$ cat src/rtl/dmem_arbiter_if.sv
// Bus bundle between the MEM stage, the FFT accelerator, data_mem and dmem_arbiter.
// slave = arbiter side, master = requester/memory side.
interface dmem_arbiter_if #(
    parameter int ADDR_W = 5,
    parameter int DATA_W = 32,
    parameter int LEN_W  = 4
);
    logic              cpu_req;
    logic              cpu_we;
    logic [ADDR_W-1:0] cpu_addr;
    logic [DATA_W-1:0] cpu_wdata;
    logic [DATA_W-1:0] cpu_rdata;
    logic              cpu_stall;
    logic              acc_req;
    logic              acc_we;
    logic [ADDR_W-1:0] acc_base;
    logic [LEN_W-1:0]  acc_len;
    logic [DATA_W-1:0] acc_wdata;
    logic              acc_gnt;
    logic [DATA_W-1:0] acc_rdata;
    logic              acc_rvalid;
    logic              acc_done;
    logic              mem_rena;
    logic              mem_wena;
    logic [ADDR_W-1:0] mem_addr;
    logic [DATA_W-1:0] mem_wdata;
    logic [DATA_W-1:0] mem_rdata;
    logic [31:0]       perf_cpu_stall;
    logic [31:0]       perf_acc_beats;

    modport slave (
        input  cpu_req, cpu_we, cpu_addr, cpu_wdata,
        output cpu_rdata, cpu_stall,
        input  acc_req, acc_we, acc_base, acc_len, acc_wdata,
        output acc_gnt, acc_rdata, acc_rvalid, acc_done,
        output mem_rena, mem_wena, mem_addr, mem_wdata,
        input  mem_rdata,
        output perf_cpu_stall, perf_acc_beats
    );

    modport master (
        output cpu_req, cpu_we, cpu_addr, cpu_wdata,
        input  cpu_rdata, cpu_stall,
        output acc_req, acc_we, acc_base, acc_len, acc_wdata,
        input  acc_gnt, acc_rdata, acc_rvalid, acc_done,
        input  mem_rena, mem_wena, mem_addr, mem_wdata,
        output mem_rdata,
        input  perf_cpu_stall, perf_acc_beats
    );
endinterface

$ cat src/rtl/dmem_arbiter.sv
// Data-memory arbiter: CPU single accesses with fixed priority, ACC bursts, starvation counters.
// Optional perf counters enabled by defining DMEM_ARB_PERF_CNT_EN.
module dmem_arbiter #(
    parameter int ADDR_W       = 5,
    parameter int DATA_W       = 32,
    parameter int LEN_W        = 4,
    parameter int STARVE_LIMIT = 4
) (
    input  logic           clk,
    input  logic           rst,
    dmem_arbiter_if.slave  bus
);
    localparam int CNT_W = $clog2(STARVE_LIMIT + 1);
    localparam logic [CNT_W-1:0] LIMIT = CNT_W'(STARVE_LIMIT);

    typedef enum logic [0:0] {IDLE = 1'b0, BURST = 1'b1} state_t;

    state_t            state_q, state_d;
    logic [CNT_W-1:0]  acc_wait_q, acc_wait_d;
    logic [CNT_W-1:0]  cpu_starve_q, cpu_starve_d;
    logic [LEN_W-1:0]  beat_q, beat_d;
    logic [LEN_W-1:0]  len_q, len_d;
    logic [ADDR_W-1:0] base_q, base_d;
    logic              we_q, we_d;
    logic [DATA_W-1:0] acc_rdata_q, acc_rdata_d;
    logic              acc_rvalid_q, acc_rvalid_d;
    logic              acc_done_q, acc_done_d;

    logic              cpu_gnt_raw_s, acc_gnt_raw_s;
    logic              cpu_gnt_s, acc_gnt_s, cpu_stall_s;
    logic              beat_we_s;
    logic [ADDR_W-1:0] beat_addr_s;
    logic [LEN_W-1:0]  req_len_s;

    function automatic logic [CNT_W-1:0] sat_inc(input logic [CNT_W-1:0] v);
        return (v >= LIMIT) ? LIMIT : v + CNT_W'(1);
    endfunction

    // Grants are suppressed while reset is held so the memory port stays quiet
    assign cpu_gnt_s   = cpu_gnt_raw_s & rst;
    assign acc_gnt_s   = acc_gnt_raw_s & rst;
    assign cpu_stall_s = bus.cpu_req & ~cpu_gnt_s & rst;

    // Arbitration FSM: next state, grants and counter updates
    always_comb begin
        state_d       = state_q;
        acc_wait_d    = acc_wait_q;
        beat_d        = beat_q;
        len_d         = len_q;
        base_d        = base_q;
        we_d          = we_q;
        acc_done_d    = 1'b0;
        cpu_gnt_raw_s = 1'b0;
        acc_gnt_raw_s = 1'b0;
        beat_we_s     = 1'b0;
        beat_addr_s   = {ADDR_W{1'b0}};
        req_len_s     = (bus.acc_len == {LEN_W{1'b0}}) ? LEN_W'(1) : bus.acc_len;

        case (state_q)
            IDLE: begin
                if (bus.cpu_req && (acc_wait_q < LIMIT)) begin
                    cpu_gnt_raw_s = 1'b1;
                    acc_wait_d    = bus.acc_req ? sat_inc(acc_wait_q) : {CNT_W{1'b0}};
                end else if (bus.acc_req) begin
                    acc_gnt_raw_s = 1'b1;
                    beat_we_s     = bus.acc_we;
                    beat_addr_s   = bus.acc_base;
                    acc_wait_d    = {CNT_W{1'b0}};
                    base_d        = bus.acc_base;
                    len_d         = req_len_s;
                    we_d          = bus.acc_we;
                    if (req_len_s == LEN_W'(1)) begin
                        acc_done_d = 1'b1;
                    end else begin
                        beat_d  = LEN_W'(1);
                        state_d = BURST;
                    end
                end else begin
                    acc_wait_d = {CNT_W{1'b0}};
                end
            end
            BURST: begin
                if (!bus.acc_req) begin
                    // Abort: memory is free this cycle, so a waiting CPU may use it
                    cpu_gnt_raw_s = bus.cpu_req;
                    state_d       = IDLE;
                end else if (bus.cpu_req && (cpu_starve_q == LIMIT)) begin
                    cpu_gnt_raw_s = 1'b1;
                end else begin
                    acc_gnt_raw_s = 1'b1;
                    beat_we_s     = we_q;
                    beat_addr_s   = base_q + ADDR_W'(beat_q);
                    beat_d        = beat_q + LEN_W'(1);
                    if (beat_q == (len_q - LEN_W'(1))) begin
                        state_d    = IDLE;
                        acc_done_d = 1'b1;
                    end else begin
                        state_d    = BURST;
                    end
                end
            end
            default: begin
                state_d = IDLE;
            end
        endcase

        cpu_starve_d = (bus.cpu_req && !cpu_gnt_raw_s) ? sat_inc(cpu_starve_q) : {CNT_W{1'b0}};
        acc_rvalid_d = acc_gnt_raw_s & ~beat_we_s;
        acc_rdata_d  = acc_rvalid_d ? bus.mem_rdata : acc_rdata_q;
    end

    // Memory port mux of the granted requester
    always_comb begin
        bus.mem_rena  = 1'b0;
        bus.mem_wena  = 1'b0;
        bus.mem_addr  = {ADDR_W{1'b0}};
        bus.mem_wdata = {DATA_W{1'b0}};
        if (cpu_gnt_s) begin
            bus.mem_rena  = ~bus.cpu_we;
            bus.mem_wena  = bus.cpu_we;
            bus.mem_addr  = bus.cpu_addr;
            bus.mem_wdata = bus.cpu_wdata;
        end else if (acc_gnt_s) begin
            bus.mem_rena  = ~beat_we_s;
            bus.mem_wena  = beat_we_s;
            bus.mem_addr  = beat_addr_s;
            bus.mem_wdata = bus.acc_wdata;
        end else begin
            bus.mem_rena  = 1'b0;
            bus.mem_wena  = 1'b0;
        end
    end

    // FSM state, counters and registered ACC response
    always_ff @(posedge clk or negedge rst) begin
        if (!rst) begin
            state_q      <= IDLE;
            acc_wait_q   <= {CNT_W{1'b0}};
            cpu_starve_q <= {CNT_W{1'b0}};
            beat_q       <= {LEN_W{1'b0}};
            len_q        <= {LEN_W{1'b0}};
            base_q       <= {ADDR_W{1'b0}};
            we_q         <= 1'b0;
            acc_rdata_q  <= {DATA_W{1'b0}};
            acc_rvalid_q <= 1'b0;
            acc_done_q   <= 1'b0;
        end else begin
            state_q      <= state_d;
            acc_wait_q   <= acc_wait_d;
            cpu_starve_q <= cpu_starve_d;
            beat_q       <= beat_d;
            len_q        <= len_d;
            base_q       <= base_d;
            we_q         <= we_d;
            acc_rdata_q  <= acc_rdata_d;
            acc_rvalid_q <= acc_rvalid_d;
            acc_done_q   <= acc_done_d;
        end
    end

    assign bus.cpu_rdata  = bus.mem_rdata;
    assign bus.cpu_stall  = cpu_stall_s;
    assign bus.acc_gnt    = acc_gnt_s;
    assign bus.acc_rdata  = acc_rdata_q;
    assign bus.acc_rvalid = acc_rvalid_q;
    assign bus.acc_done   = acc_done_q;

`ifdef DMEM_ARB_PERF_CNT_EN
    logic [31:0] perf_stall_q, perf_beats_q;

    // Saturating performance counters
    always_ff @(posedge clk or negedge rst) begin
        if (!rst) begin
            perf_stall_q <= 32'd0;
            perf_beats_q <= 32'd0;
        end else begin
            if (cpu_stall_s && (perf_stall_q != 32'hFFFF_FFFF)) begin
                perf_stall_q <= perf_stall_q + 32'd1;
            end else begin
                perf_stall_q <= perf_stall_q;
            end
            if (acc_gnt_s && (perf_beats_q != 32'hFFFF_FFFF)) begin
                perf_beats_q <= perf_beats_q + 32'd1;
            end else begin
                perf_beats_q <= perf_beats_q;
            end
        end
    end

    assign bus.perf_cpu_stall = perf_stall_q;
    assign bus.perf_acc_beats = perf_beats_q;
`else
    assign bus.perf_cpu_stall = 32'd0;
    assign bus.perf_acc_beats = 32'd0;
`endif

endmodule
$ cat src/flat_wrapper.sv
// flat-port wrapper written by rule: the top's interface ports become plain ports
module dmem_arbiter_flat 
#(
    parameter int ADDR_W       = 5,
    parameter int DATA_W       = 32,
    parameter int LEN_W        = 4,
    parameter int STARVE_LIMIT = 4
)
  (clk, rst, bus_cpu_req, bus_cpu_we, bus_cpu_addr, bus_cpu_wdata, bus_cpu_rdata, bus_cpu_stall, bus_acc_req, bus_acc_we, bus_acc_base, bus_acc_len, bus_acc_wdata, bus_acc_gnt, bus_acc_rdata, bus_acc_rvalid, bus_acc_done, bus_mem_rena, bus_mem_wena, bus_mem_addr, bus_mem_wdata, bus_mem_rdata, bus_perf_cpu_stall, bus_perf_acc_beats);
  dmem_arbiter_if #(.ADDR_W(ADDR_W), .DATA_W(DATA_W), .LEN_W(LEN_W)) bus_i ();
  input  logic clk;
  input  logic rst;
  input wire logic [$bits(bus_i.cpu_req)-1:0] bus_cpu_req;
  input wire logic [$bits(bus_i.cpu_we)-1:0] bus_cpu_we;
  input wire logic [$bits(bus_i.cpu_addr)-1:0] bus_cpu_addr;
  input wire logic [$bits(bus_i.cpu_wdata)-1:0] bus_cpu_wdata;
  output wire logic [$bits(bus_i.cpu_rdata)-1:0] bus_cpu_rdata;
  output wire logic [$bits(bus_i.cpu_stall)-1:0] bus_cpu_stall;
  input wire logic [$bits(bus_i.acc_req)-1:0] bus_acc_req;
  input wire logic [$bits(bus_i.acc_we)-1:0] bus_acc_we;
  input wire logic [$bits(bus_i.acc_base)-1:0] bus_acc_base;
  input wire logic [$bits(bus_i.acc_len)-1:0] bus_acc_len;
  input wire logic [$bits(bus_i.acc_wdata)-1:0] bus_acc_wdata;
  output wire logic [$bits(bus_i.acc_gnt)-1:0] bus_acc_gnt;
  output wire logic [$bits(bus_i.acc_rdata)-1:0] bus_acc_rdata;
  output wire logic [$bits(bus_i.acc_rvalid)-1:0] bus_acc_rvalid;
  output wire logic [$bits(bus_i.acc_done)-1:0] bus_acc_done;
  output wire logic [$bits(bus_i.mem_rena)-1:0] bus_mem_rena;
  output wire logic [$bits(bus_i.mem_wena)-1:0] bus_mem_wena;
  output wire logic [$bits(bus_i.mem_addr)-1:0] bus_mem_addr;
  output wire logic [$bits(bus_i.mem_wdata)-1:0] bus_mem_wdata;
  input wire logic [$bits(bus_i.mem_rdata)-1:0] bus_mem_rdata;
  output wire logic [$bits(bus_i.perf_cpu_stall)-1:0] bus_perf_cpu_stall;
  output wire logic [$bits(bus_i.perf_acc_beats)-1:0] bus_perf_acc_beats;
  assign bus_i.cpu_req = bus_cpu_req;
  assign bus_i.cpu_we = bus_cpu_we;
  assign bus_i.cpu_addr = bus_cpu_addr;
  assign bus_i.cpu_wdata = bus_cpu_wdata;
  assign bus_cpu_rdata = bus_i.cpu_rdata;
  assign bus_cpu_stall = bus_i.cpu_stall;
  assign bus_i.acc_req = bus_acc_req;
  assign bus_i.acc_we = bus_acc_we;
  assign bus_i.acc_base = bus_acc_base;
  assign bus_i.acc_len = bus_acc_len;
  assign bus_i.acc_wdata = bus_acc_wdata;
  assign bus_acc_gnt = bus_i.acc_gnt;
  assign bus_acc_rdata = bus_i.acc_rdata;
  assign bus_acc_rvalid = bus_i.acc_rvalid;
  assign bus_acc_done = bus_i.acc_done;
  assign bus_mem_rena = bus_i.mem_rena;
  assign bus_mem_wena = bus_i.mem_wena;
  assign bus_mem_addr = bus_i.mem_addr;
  assign bus_mem_wdata = bus_i.mem_wdata;
  assign bus_i.mem_rdata = bus_mem_rdata;
  assign bus_perf_cpu_stall = bus_i.perf_cpu_stall;
  assign bus_perf_acc_beats = bus_i.perf_acc_beats;
  dmem_arbiter #(.ADDR_W(ADDR_W), .DATA_W(DATA_W), .LEN_W(LEN_W), .STARVE_LIMIT(STARVE_LIMIT)) u_core (.clk(clk), .rst(rst), .bus(bus_i));
endmodule
$ cat config.mk
export PLATFORM = asap7
export DESIGN_NAME = dmem_arbiter_flat
export DESIGN_NICKNAME = d
export VERILOG_FILES = /design/src/rtl/dmem_arbiter_if.sv /design/src/rtl/dmem_arbiter.sv /design/src/flat_wrapper.sv
export SDC_FILE = /design/constraint.sdc
export NUM_CORES = 1
export LEC_CHECK = 0
export BUFFER_PORTS_ARGS = -buffer_cell BUFx2_ASAP7_75t_R
export CAP_MARGIN = 20
export CORE_MARGIN = 1
export CORE_UTILIZATION = 45
export CORNER = BC
export CTS_BUF_LIST = BUFx8_ASAP7_75t_R BUFx16f_ASAP7_75t_R
export CTS_CLUSTER_SIZE = 16
export DETAILED_ROUTE_END_ITERATION = 6
export PLACE_DENSITY = 0.94
export REMOVE_ABC_BUFFERS = 1
export SETUP_SLACK_MARGIN = 20.0
export SYNTH_ARGS = -nofsm -noshare
export SYNTH_HDL_FRONTEND = slang
export SYNTH_SLANG_ARGS = --single-unit
export TNS_END_PERCENT = 10
$ cat constraint.sdc
# times in ps, capacitances in fF
create_clock -name clk -period 470 [get_ports clk]
set_input_delay 47 -clock clk [delete_from_list [all_inputs] [get_ports clk]]
set_output_delay 47 -clock clk [all_outputs]
set_load 1 [all_outputs]
# Word-level counts from Yosys, hierarchy flattened

Index checks and enable logic that the tools add are counted.

Reduce and logical (&&, ||, !) cells: 7
Order comparisons: 3
Add/sub/neg operators: 5
Equality and inequality tests: 8
Mux-type cells: 53
Bitwise gates (word level): 10

Operator list:

| kind                | number |
|---|---|
| $mux 32             | 2 |
| $mux 5              | 6 |
| $mux 1              | 27 |
| $mux 4              | 6 |
| $mux 3              | 5 |
| $ne 2x2->1 const B  | 5 |
| $pmux 1 s2          | 5 |
| $pmux 5 s2          | 1 |
| $pmux 4 s2          | 1 |
| $add 3x1->3 const B | 2 |
| $ge 3x3->1 const B  | 2 |
| $add 5x4->5         | 1 |
| $and 1x1->1         | 5 |
| $not 1->1           | 5 |
| $reduce_and 5->1    | 1 |
| $add 4x1->4 const B | 1 |
| $eq 4x1->1 const B  | 1 |
| $eq 4x4->1          | 1 |
| $logic_not 4->1     | 1 |
| $sub 4x1->4 const B | 1 |
| $eq 3x3->1 const B  | 1 |
| $logic_and 1x1->1   | 3 |
| $lt 3x3->1 const B  | 1 |
| $reduce_and 3->1    | 1 |
| $logic_not 1->1     | 1 |

Register bits: 55

# Longest topological paths before layout

Gate-level depths: netlist of run 1.

Word-level depth: 9
Depth in mapped cells: 8
Depth with buffers taken out: 7

# Worst setup path after synthesis of run 1

OpenSTA, ideal clock, no wires.

Path kind: reg-to-output
Start: reg u_core.beat_q[0]
End: out bus_mem_addr[3]
Required time: 423.0 ps
Setup slack: 224.0 ps
Cell stages (with the launch flop): 9
Arrival: 199.0 ps
Cell sequence: DFFASRHQNx1 -> BUFx2 -> OR2x2 -> FAx1 -> INVx1 -> FAx1 -> XNOR2x2 -> XNOR2x2 -> AO221x1

Longest elaborated chain between the ends: 6

Ends and longest elaborated chain:

| what                   | RTL line            | source |
|---|---|---|
| from (decl)            | dmem_arbiter.sv:21  | `logic [LEN_W-1:0] beat_q, beat_d;` |
| from (signal assigned) | dmem_arbiter.sv:140 | `beat_q <= {LEN_W{1'b0}};` |
| from (signal assigned) | dmem_arbiter.sv:151 | `beat_q <= beat_d;` |
| $add 5x4->5            | dmem_arbiter.sv:92  | `beat_addr_s = base_q + ADDR_W'(beat_q);` |
| $mux 5                 | dmem_arbiter.sv:87  | `end else if (bus.cpu_req && (cpu_starve_q == LIMIT)) begin` |
| $mux 5                 | dmem_arbiter.sv:83  | `if (!bus.acc_req) begin` |
| $pmux 5 s2             | dmem_arbiter.sv:59  | `case (state_q)` |
| $mux 5                 | dmem_arbiter.sv:123 | `end else if (acc_gnt_s) begin` |
| $mux 5                 | dmem_arbiter.sv:118 | `if (cpu_gnt_s) begin` |
| to (decl)              | flat_wrapper.sv:30  | `output wire logic [$bits(bus_i.mem_addr)-1:0] bus_mem_addr;` |

Every way passes these cells.

# Worst setup path in the final report of run 1

Start: reg u_core.state_q
End: out bus_mem_wdata[12]

Longest elaborated chain between the ends: 5

Ends and longest elaborated chain:

| what                       | RTL line            | source |
|---|---|---|
| from (decl)                | dmem_arbiter.sv:18  | `state_t state_q, state_d;` |
| from (signal assigned)     | dmem_arbiter.sv:148 | `state_q <= state_d;` |
| $not 1->1 (no source line) | n/a                 |  |
| $pmux 1 s2                 | dmem_arbiter.sv:59  |  |
| $and 1x1->1                | dmem_arbiter.sv:41  | `assign acc_gnt_s = acc_gnt_raw_s & rst;` |
| $mux 32                    | dmem_arbiter.sv:123 |  |
| $mux 32 *                  | dmem_arbiter.sv:118 |  |
| to (decl)                  | flat_wrapper.sv:31  | `output wire logic [$bits(bus_i.mem_wdata)-1:0] bus_mem_wdata;` |

Every way passes the cells marked *; elsewhere a longest branch is shown, timed or not.

==> reports/results.ini, run 1 <==
[outcome]
status = finished clean

[pwr]
sequentialPowerShare_pct = 35.1
p_sw_uw = 333
p_int_uw = 592
p_leak_nw = 31.6
irDropWorstVdd_mv = 5.61
clkPwrFrac_pct = 11.6
swShare_pct = 36.0
pwr-share-comb_pct = 53.3
power_density_nw_per_um2 = 13500

[grt]
grt_max_degree = 54
grt_pass1_vias = 4636
grt_pass1_wl_um = 2070
grt-ovfl-total = 0
grt_util_all_layers_pct = 9.41

[clock_network]
cts.clk_slew.worst_paths_ps = 15
clock_latency_ps = 38
numCtsBuffers = 5
postCtsSetupRepairBufs = 0
clkSinkCount = 55
clk_path_buf_depth = 2
cts_tree = done
ctsResizeCount = 0
cts_hold_buf = 0
h-tree-depth = 2
root_buffer = BUFx8

[floorplan]
die_h_um = 12.9
initial_utilization_pct = 45.5
rows = 40
die_x_um = 12.9
core_um2 = 117
num_io_pins = 287
dieArea_um2 = 166

[route]
wl_m4_um = 245
ant_nets = 0
via_per_inst = 6.32
wire_per_inst_um = 1.89
dr.pass1.iters = 4
wl_m2_um = 407
remaining_drc_errors = 0
route.m3.wl_um = 599
drt_iter0_markers = 73
drt-total-wl_um = 1370
dr.max_layer_used = M5
num_vias = 4601

[sta]
fin_crit_ps = 337
clock.fmax_mhz = 2970
setup_viol = 0
finalMaxSlewViolations = 0
hold_viol_final = 0
rsz0062_at_grt = no
min_period_over_period_pct = 71.6
hold_ws_ps = 21.7
worst_pin_slew_ps = 208
fin_setup_tns_ps = 0
max-slew-margin-rel_pct = 35.0
skew_ps = 2.17

[critical_path]
start_kind = flip-flop
cp_num_buf_inv = 1
cp-startpoint = u_core.state_q
critical-path-top-delay-family = compound AO/OA/AOI/OAI gates
max_stage_delay_ps = 62
crit_arrival_ps = 290
crit_path_max_fanout = 45
setup.worst_path.end = bus_mem_wdata[12]
rrSetupSlack_ps = 144
ff2ff_path_depth = 5
reg2reg_to = u_core.bus.acc_rdata[0]
cp-end-kind = output pin
timing.rr.start = u_core.state_q
critPathSlowestCell = OAI21x1
path_class = flip-flop to output pin
path_cells = NAND2x1 > OR2x2 > OAI21x1 > AO32x1 > BUFx2
cp_num_cells = 5
crit_required_ps = 423

[place]
dp.cells = 720
gp_congestion = 0.569
place_area_um2 = 67.4
port_buffers = 222
dp_hpwl_um = 1130

[cells_and_area]
final_common_cell = BUFx2
design_area_um2 = 68.4
most-common-layout-cells = 222 x BUFx2, 64 x TIELOx1, 55 x DFFASRHQNx1, 55 x TIEHIx1, 47 x INVx1
diodes = 0
stdcell_count = 728
drive_gt1_share_pct = 44.9
area_growth_pct = 28.2
nets = 765

[worst_hold_path]
worstHoldPathType = input port to flip-flop

[synth]
netlist_instances = 422
ys_warn_count = 1
yosysSeqAreaShare_pct = 39.0
syn_avg_cell_area_um2 = 0.127
synth_seq_cells = 55
ys_types = 38
synth_area_um2 = 53.4

[job]
drv_cap = 0

per-layer routing:
metal	up-vias	global-route usage [%]
M1	1668	-
M2	2293	18.6
M3	482	17.7
M4	158	6.33
M5	0	4.07
M6	0	0
M7	-	0
area by class of cell:
class,count,area (um^2)
well taps,80,2.33
tie cells,119,5.21
flip-flops and latches,55,20.8
clock buffers,5,0.875
repair buffers,224,16.4
inverters,47,2.08
clock inverters,3,0.190
multi-input cells,195,20.5
fillers,572,48.8
through the flow:
step | setup WS (ps) | utilization (%) | power (mW)
2_1_floorplan | 161 | - | 0.655
3_3_place_gp | 167 | 57.5 | 0.809
3_5_place_dp | 158 | 57.5 | 0.820
4_1_cts | 141 | 58.4 | 0.927
5_1_grt | 128 | 58.4 | 0.959
6_report | 133 | 58.4 | 0.925
flip-flops by register name (all words and copies together) (netlist names):
signal,flops
u_core.cpu_starve_q,3
u_core.bus.acc_rdata,32
u_core.bus.acc_done,1
u_core.state_q,1
u_core.base_q,5
u_core.acc_wait_q,3
u_core.beat_q,4
u_core.bus.acc_rvalid,1
u_core.len_q,4
u_core.we_q,1
power groups by stage:
| stage | Clock [mW] | Combinational (mW) | Sequential (mW) |
|---|---|---|---|
| 2_1_floorplan | 0 | 0.333 | 0.323 |
| 3_3_place_gp | 0 | 0.482 | 0.327 |
| 3_5_place_dp | 0 | 0.491 | 0.329 |
| 4_1_cts | 0.109 | 0.493 | 0.325 |
| 5_1_grt | 0.114 | 0.516 | 0.329 |
| 6_report | 0.107 | 0.493 | 0.325 |
cells in the mapped netlist (all sizes together):
master | count | area, um^2
AO21 | 44 | 4.18
NAND3 | 1 | 0.160
INV | 47 | 2.08
AND2 | 9 | 0.787
XNOR2 | 5 | 0.816
OR2 | 2 | 0.175
OR4 | 4 | 0.423
AOI21 | 1 | 0.117
OA211 | 1 | 0.117
MAJ | 2 | 0.262
BUF | 123 | 9.83
TIEHI | 1 | 0.0437
FA | 2 | 0.408
OA33 | 1 | 0.146
OR5 | 2 | 0.233
OAI21 | 3 | 0.350
AND4 | 2 | 0.219
OR3 | 4 | 0.350
OA22 | 1 | 0.146
NOR2 | 11 | 0.962
DFFASRHQN | 55 | 20.8
NAND2 | 8 | 0.758
AO221 | 1 | 0.146
XOR2 | 5 | 0.802
AO22 | 6 | 0.787
OA21 | 8 | 0.816
AO32 | 37 | 4.32
TIELO | 1 | 0.0437
AND3 | 35 | 3.06
worst min path at each step:
stage                                  end  slack (ps)                   start  depth (start not counted)
global route               u_core.len_q[3]          21          bus_acc_len[3]                          2
detailed placement    u_core.acc_wait_q[2]          44    u_core.acc_wait_q[2]                          1
floorplan             u_core.acc_wait_q[0]          30                     rst                          0
CTS                       u_core.base_q[2]          22         bus_acc_base[2]                          2
global placement    u_core.cpu_starve_q[1]          43  u_core.cpu_starve_q[2]                          1
finish                    u_core.base_q[2]          22         bus_acc_base[2]                          2
cell families after synthesis:
logic type | Yosys count | share of synthesized area [%]
xor gates and xnor gates | 10 | 3.03
AOI/OAI and AO/OA | 103 | 20.8
DFF | 55 | 39.0
buffers and inverters | 170 | 22.3
adders and majority gates | 4 | 1.26
and+or+nand+nor | 78 | 13.4
other | 2 | 0.164
Note: power is estimated with default switching activity, not from simulation.
==> inputs of run 2 (changes only) <==
--- a/config.mk
+++ b/config.mk
@@ -8,12 +8,12 @@
 export BUFFER_PORTS_ARGS = -buffer_cell BUFx2_ASAP7_75t_R
 export CAP_MARGIN = 20
 export CORE_MARGIN = 1
-export CORE_UTILIZATION = 45
+export CORE_UTILIZATION = 40
 export CORNER = BC
 export CTS_BUF_LIST = BUFx8_ASAP7_75t_R BUFx16f_ASAP7_75t_R
 export CTS_CLUSTER_SIZE = 16
 export DETAILED_ROUTE_END_ITERATION = 6
-export PLACE_DENSITY = 0.94
+export PLACE_DENSITY = 0.89
 export REMOVE_ABC_BUFFERS = 1
 export SETUP_SLACK_MARGIN = 20.0
 export SYNTH_ARGS = -nofsm -noshare
==> constraint.sdc (replaced) <==
# times in ps, capacitances in fF
create_clock -name clk -period 298 [get_ports clk]
set_input_delay 29.8 -clock clk [delete_from_list [all_inputs] [get_ports clk]]
set_output_delay 29.8 -clock clk [all_outputs]
set_load 1 [all_outputs]
==> run 2 against run 1 <==
Sequential power grew 55%. Worst setup slack got worse by 110 ps. Highest routed layer unchanged. Non-clock buffer count increased by 7. Combinational power rose by 62%. Global-route usage down 0.60 points. Sequential share of layout area is 0.37 points lower. First-iteration DRC count increased by 74%. Wire length increased by 2.5%. Via count is 1.6% higher.
==> reports/results.ini, run 2 (synthesis results as in run 1) <==
[critical_path]
cp-startpoint = u_core.state_q
crit_required_ps = 268  ; -155 ps
path_class = flip-flop to output pin
crit_path_max_fanout = 21  ; -53%
rrSetupSlack_ps = 38  ; -106 ps
crit_arrival_ps = 242  ; -48 ps
cp-end-kind = output pin
timing.rr.start = u_core.state_q
start_kind = flip-flop

[worst_hold_path]
worstHoldStart = bus_acc_base[4]
worstHoldPathType = input port to flip-flop

[sta]
worst_pin_slew_ps = 138  ; -70.5 ps
setup_viol = 0  ; unchanged
clock.fmax_mhz = 3680
min_period_over_period_pct = 91.2
skew_ps = 3.49  ; +1.32 ps
setup_ws_ps = 26.1  ; -107 ps
hold_viol_final = 0  ; unchanged
fin_crit_ps = 272
max-slew-margin-rel_pct = 57.0  ; +22 points
rsz0062_at_grt = no
finalMaxSlewViolations = 0  ; unchanged
hold_ws_ps = 3.05  ; -18.6 ps

[route]
remaining_drc_errors = 0  ; unchanged
num_vias = 4675  ; +1.6%
via_per_inst = 6.33  ; about the same
dr.pass1.iters = 4  ; unchanged
wire_per_inst_um = 1.90  ; +0.95%
ant_nets = 0  ; unchanged
drt_iter0_markers = 127  ; +74%
drt-total-wl_um = 1410  ; +2.5%

[grt]
grt_util_all_layers_pct = 8.81  ; -0.60 points
grt_pass1_vias = 4603  ; -0.71%
grt-ovfl-total = 0  ; unchanged
grt_max_degree = 57  ; +5.6%
grt_pass1_wl_um = 2100  ; +1.8%

[clock_network]
cts_tree = done
root_buffer = BUFx8
h-tree-depth = 2  ; unchanged
clk_path_buf_depth = 2  ; unchanged
numCtsBuffers = 5  ; unchanged
cts_hold_buf = 0  ; unchanged
cts.clk_slew.worst_paths_ps = 17  ; +2 ps
clock_latency_ps = 39  ; about the same
clkSinkCount = 55  ; unchanged

[cells_and_area]
diodes = 0  ; unchanged
largest_reg_flops = 32  ; unchanged
design_area_um2 = 69.3  ; +1.2%
nets = 773  ; +1.0%
drive_gt1_share_pct = 45.6  ; +0.74 points
area_growth_pct = 29.7
most-common-layout-cells = 222 x BUFx2, 64 x TIELOx1, 55 x DFFASRHQNx1, 55 x TIEHIx1, 46 x INVx1
final_common_cell = BUFx2

[pwr]
p_leak_nw = 32.3  ; +2.1%
power_density_nw_per_um2 = 21200  ; +57%
finalPower_mw = 1.47  ; +59%
irDropWorstVdd_mv = 7.17  ; +28%

[place]
gp_congestion = 0.596  ; +4.9%
dp_hpwl_um = 1120  ; -1.0%
place_area_um2 = 67.9  ; +0.82%
pre_cts_slack_ps = 47.6  ; -110 ps
port_buffers = 222  ; unchanged

[floorplan]
rows = 42  ; +5.0%
num_io_pins = 287  ; unchanged
die_h_um = 13.6  ; +5.1%
die_x_um = 13.6  ; +5.1%
core_um2 = 130  ; +11%
initial_utilization_pct = 40.9  ; -4.6 points
dieArea_um2 = 184  ; +11%

[outcome]
status = finished clean

[job]
drv_cap = 0  ; unchanged

[run 2: cell types whose count changed in the layout (fill, tap and decap cells not counted)]
cell	previous run	this run
BUFx3	2	8
BUFx4f	0	1
INVx1	47	46
INVx3	3	2
INVx4	0	1
OA21x2	8	9
[run 2: final cells by class]
| class | instances | area (um^2) |
|---|---|---|
| fill | 703 | 61.2 |
| clock inverter | 2 | 0.160 |
| sequential | 55 | 20.8 |
| tie | 119 | 5.21 |
| timing repair buffer | 231 | 17.0 |
| clock buffer | 5 | 0.875 |
| multi-input combinational | 196 | 20.6 |
| inverter | 47 | 2.08 |
| tap | 84 | 2.45 |
[run 2: report_power, final]
part	internal (mW)	switching (mW)
Sequential	0.431	0.0724
Clock	0.0804	0.0905
Combinational	0.431	0.366
[run 2: final timing paths]
| path | end | depth (start not counted) |
|---|---|---|
| max reg2reg | u_core.bus.acc_rdata[8] | 5 |
| min in group asynchronous | u_core.len_q[3] | 2 |
| min | u_core.base_q[4] | 2 |
| max in group asynchronous | u_core.bus.acc_rdata[0] | 2 |
| min reg2reg | u_core.cpu_starve_q[1] | 1 |
| max | bus_mem_rena | 5 |
[run 2: through the flow]
step / TNS [ps] / std cells / util (%)
6_report: 0 / 739 / 53.1
4_1_cts: 0 / 738 / 53.0
2_1_floorplan: -323 / 416 / -
5_1_grt: 0 / 739 / 53.1
3_5_place_dp: 0 / 729 / 52.1
3_3_place_gp: 0 / 729 / 52.1
[run 2: what timing repair did]
action,CTS,global route
setup buffers,2,0
endpoints found under the setup margin,1,23
cloned,0,1
pin swaps,0,1
gates resized for setup,0,2
hold endpoints to repair,0,0
[run 2: critical path, stage by stage (launching register included)]
cell	delay [ps]
DFFASRHQNx1	55
INVx3	17
NAND2x1	20
OA33x2	56
AO32x1	34
BUFx2	15
[run 2: layer usage]
| metal | GRT usage (%) | vias to the layer above | wire, um |
|---|---|---|---|
| M1 | - | 1686 | - |
| M2 | 17.1 | 2332 | 419 |
| M3 | 15.2 | 500 | 588 |
| M4 | 7.13 | 157 | 265 |
| M5 | 4.82 | 0 | 133 |
| M6 | 0 | 0 | 0 |
| M7 | 0 | - | 0 |
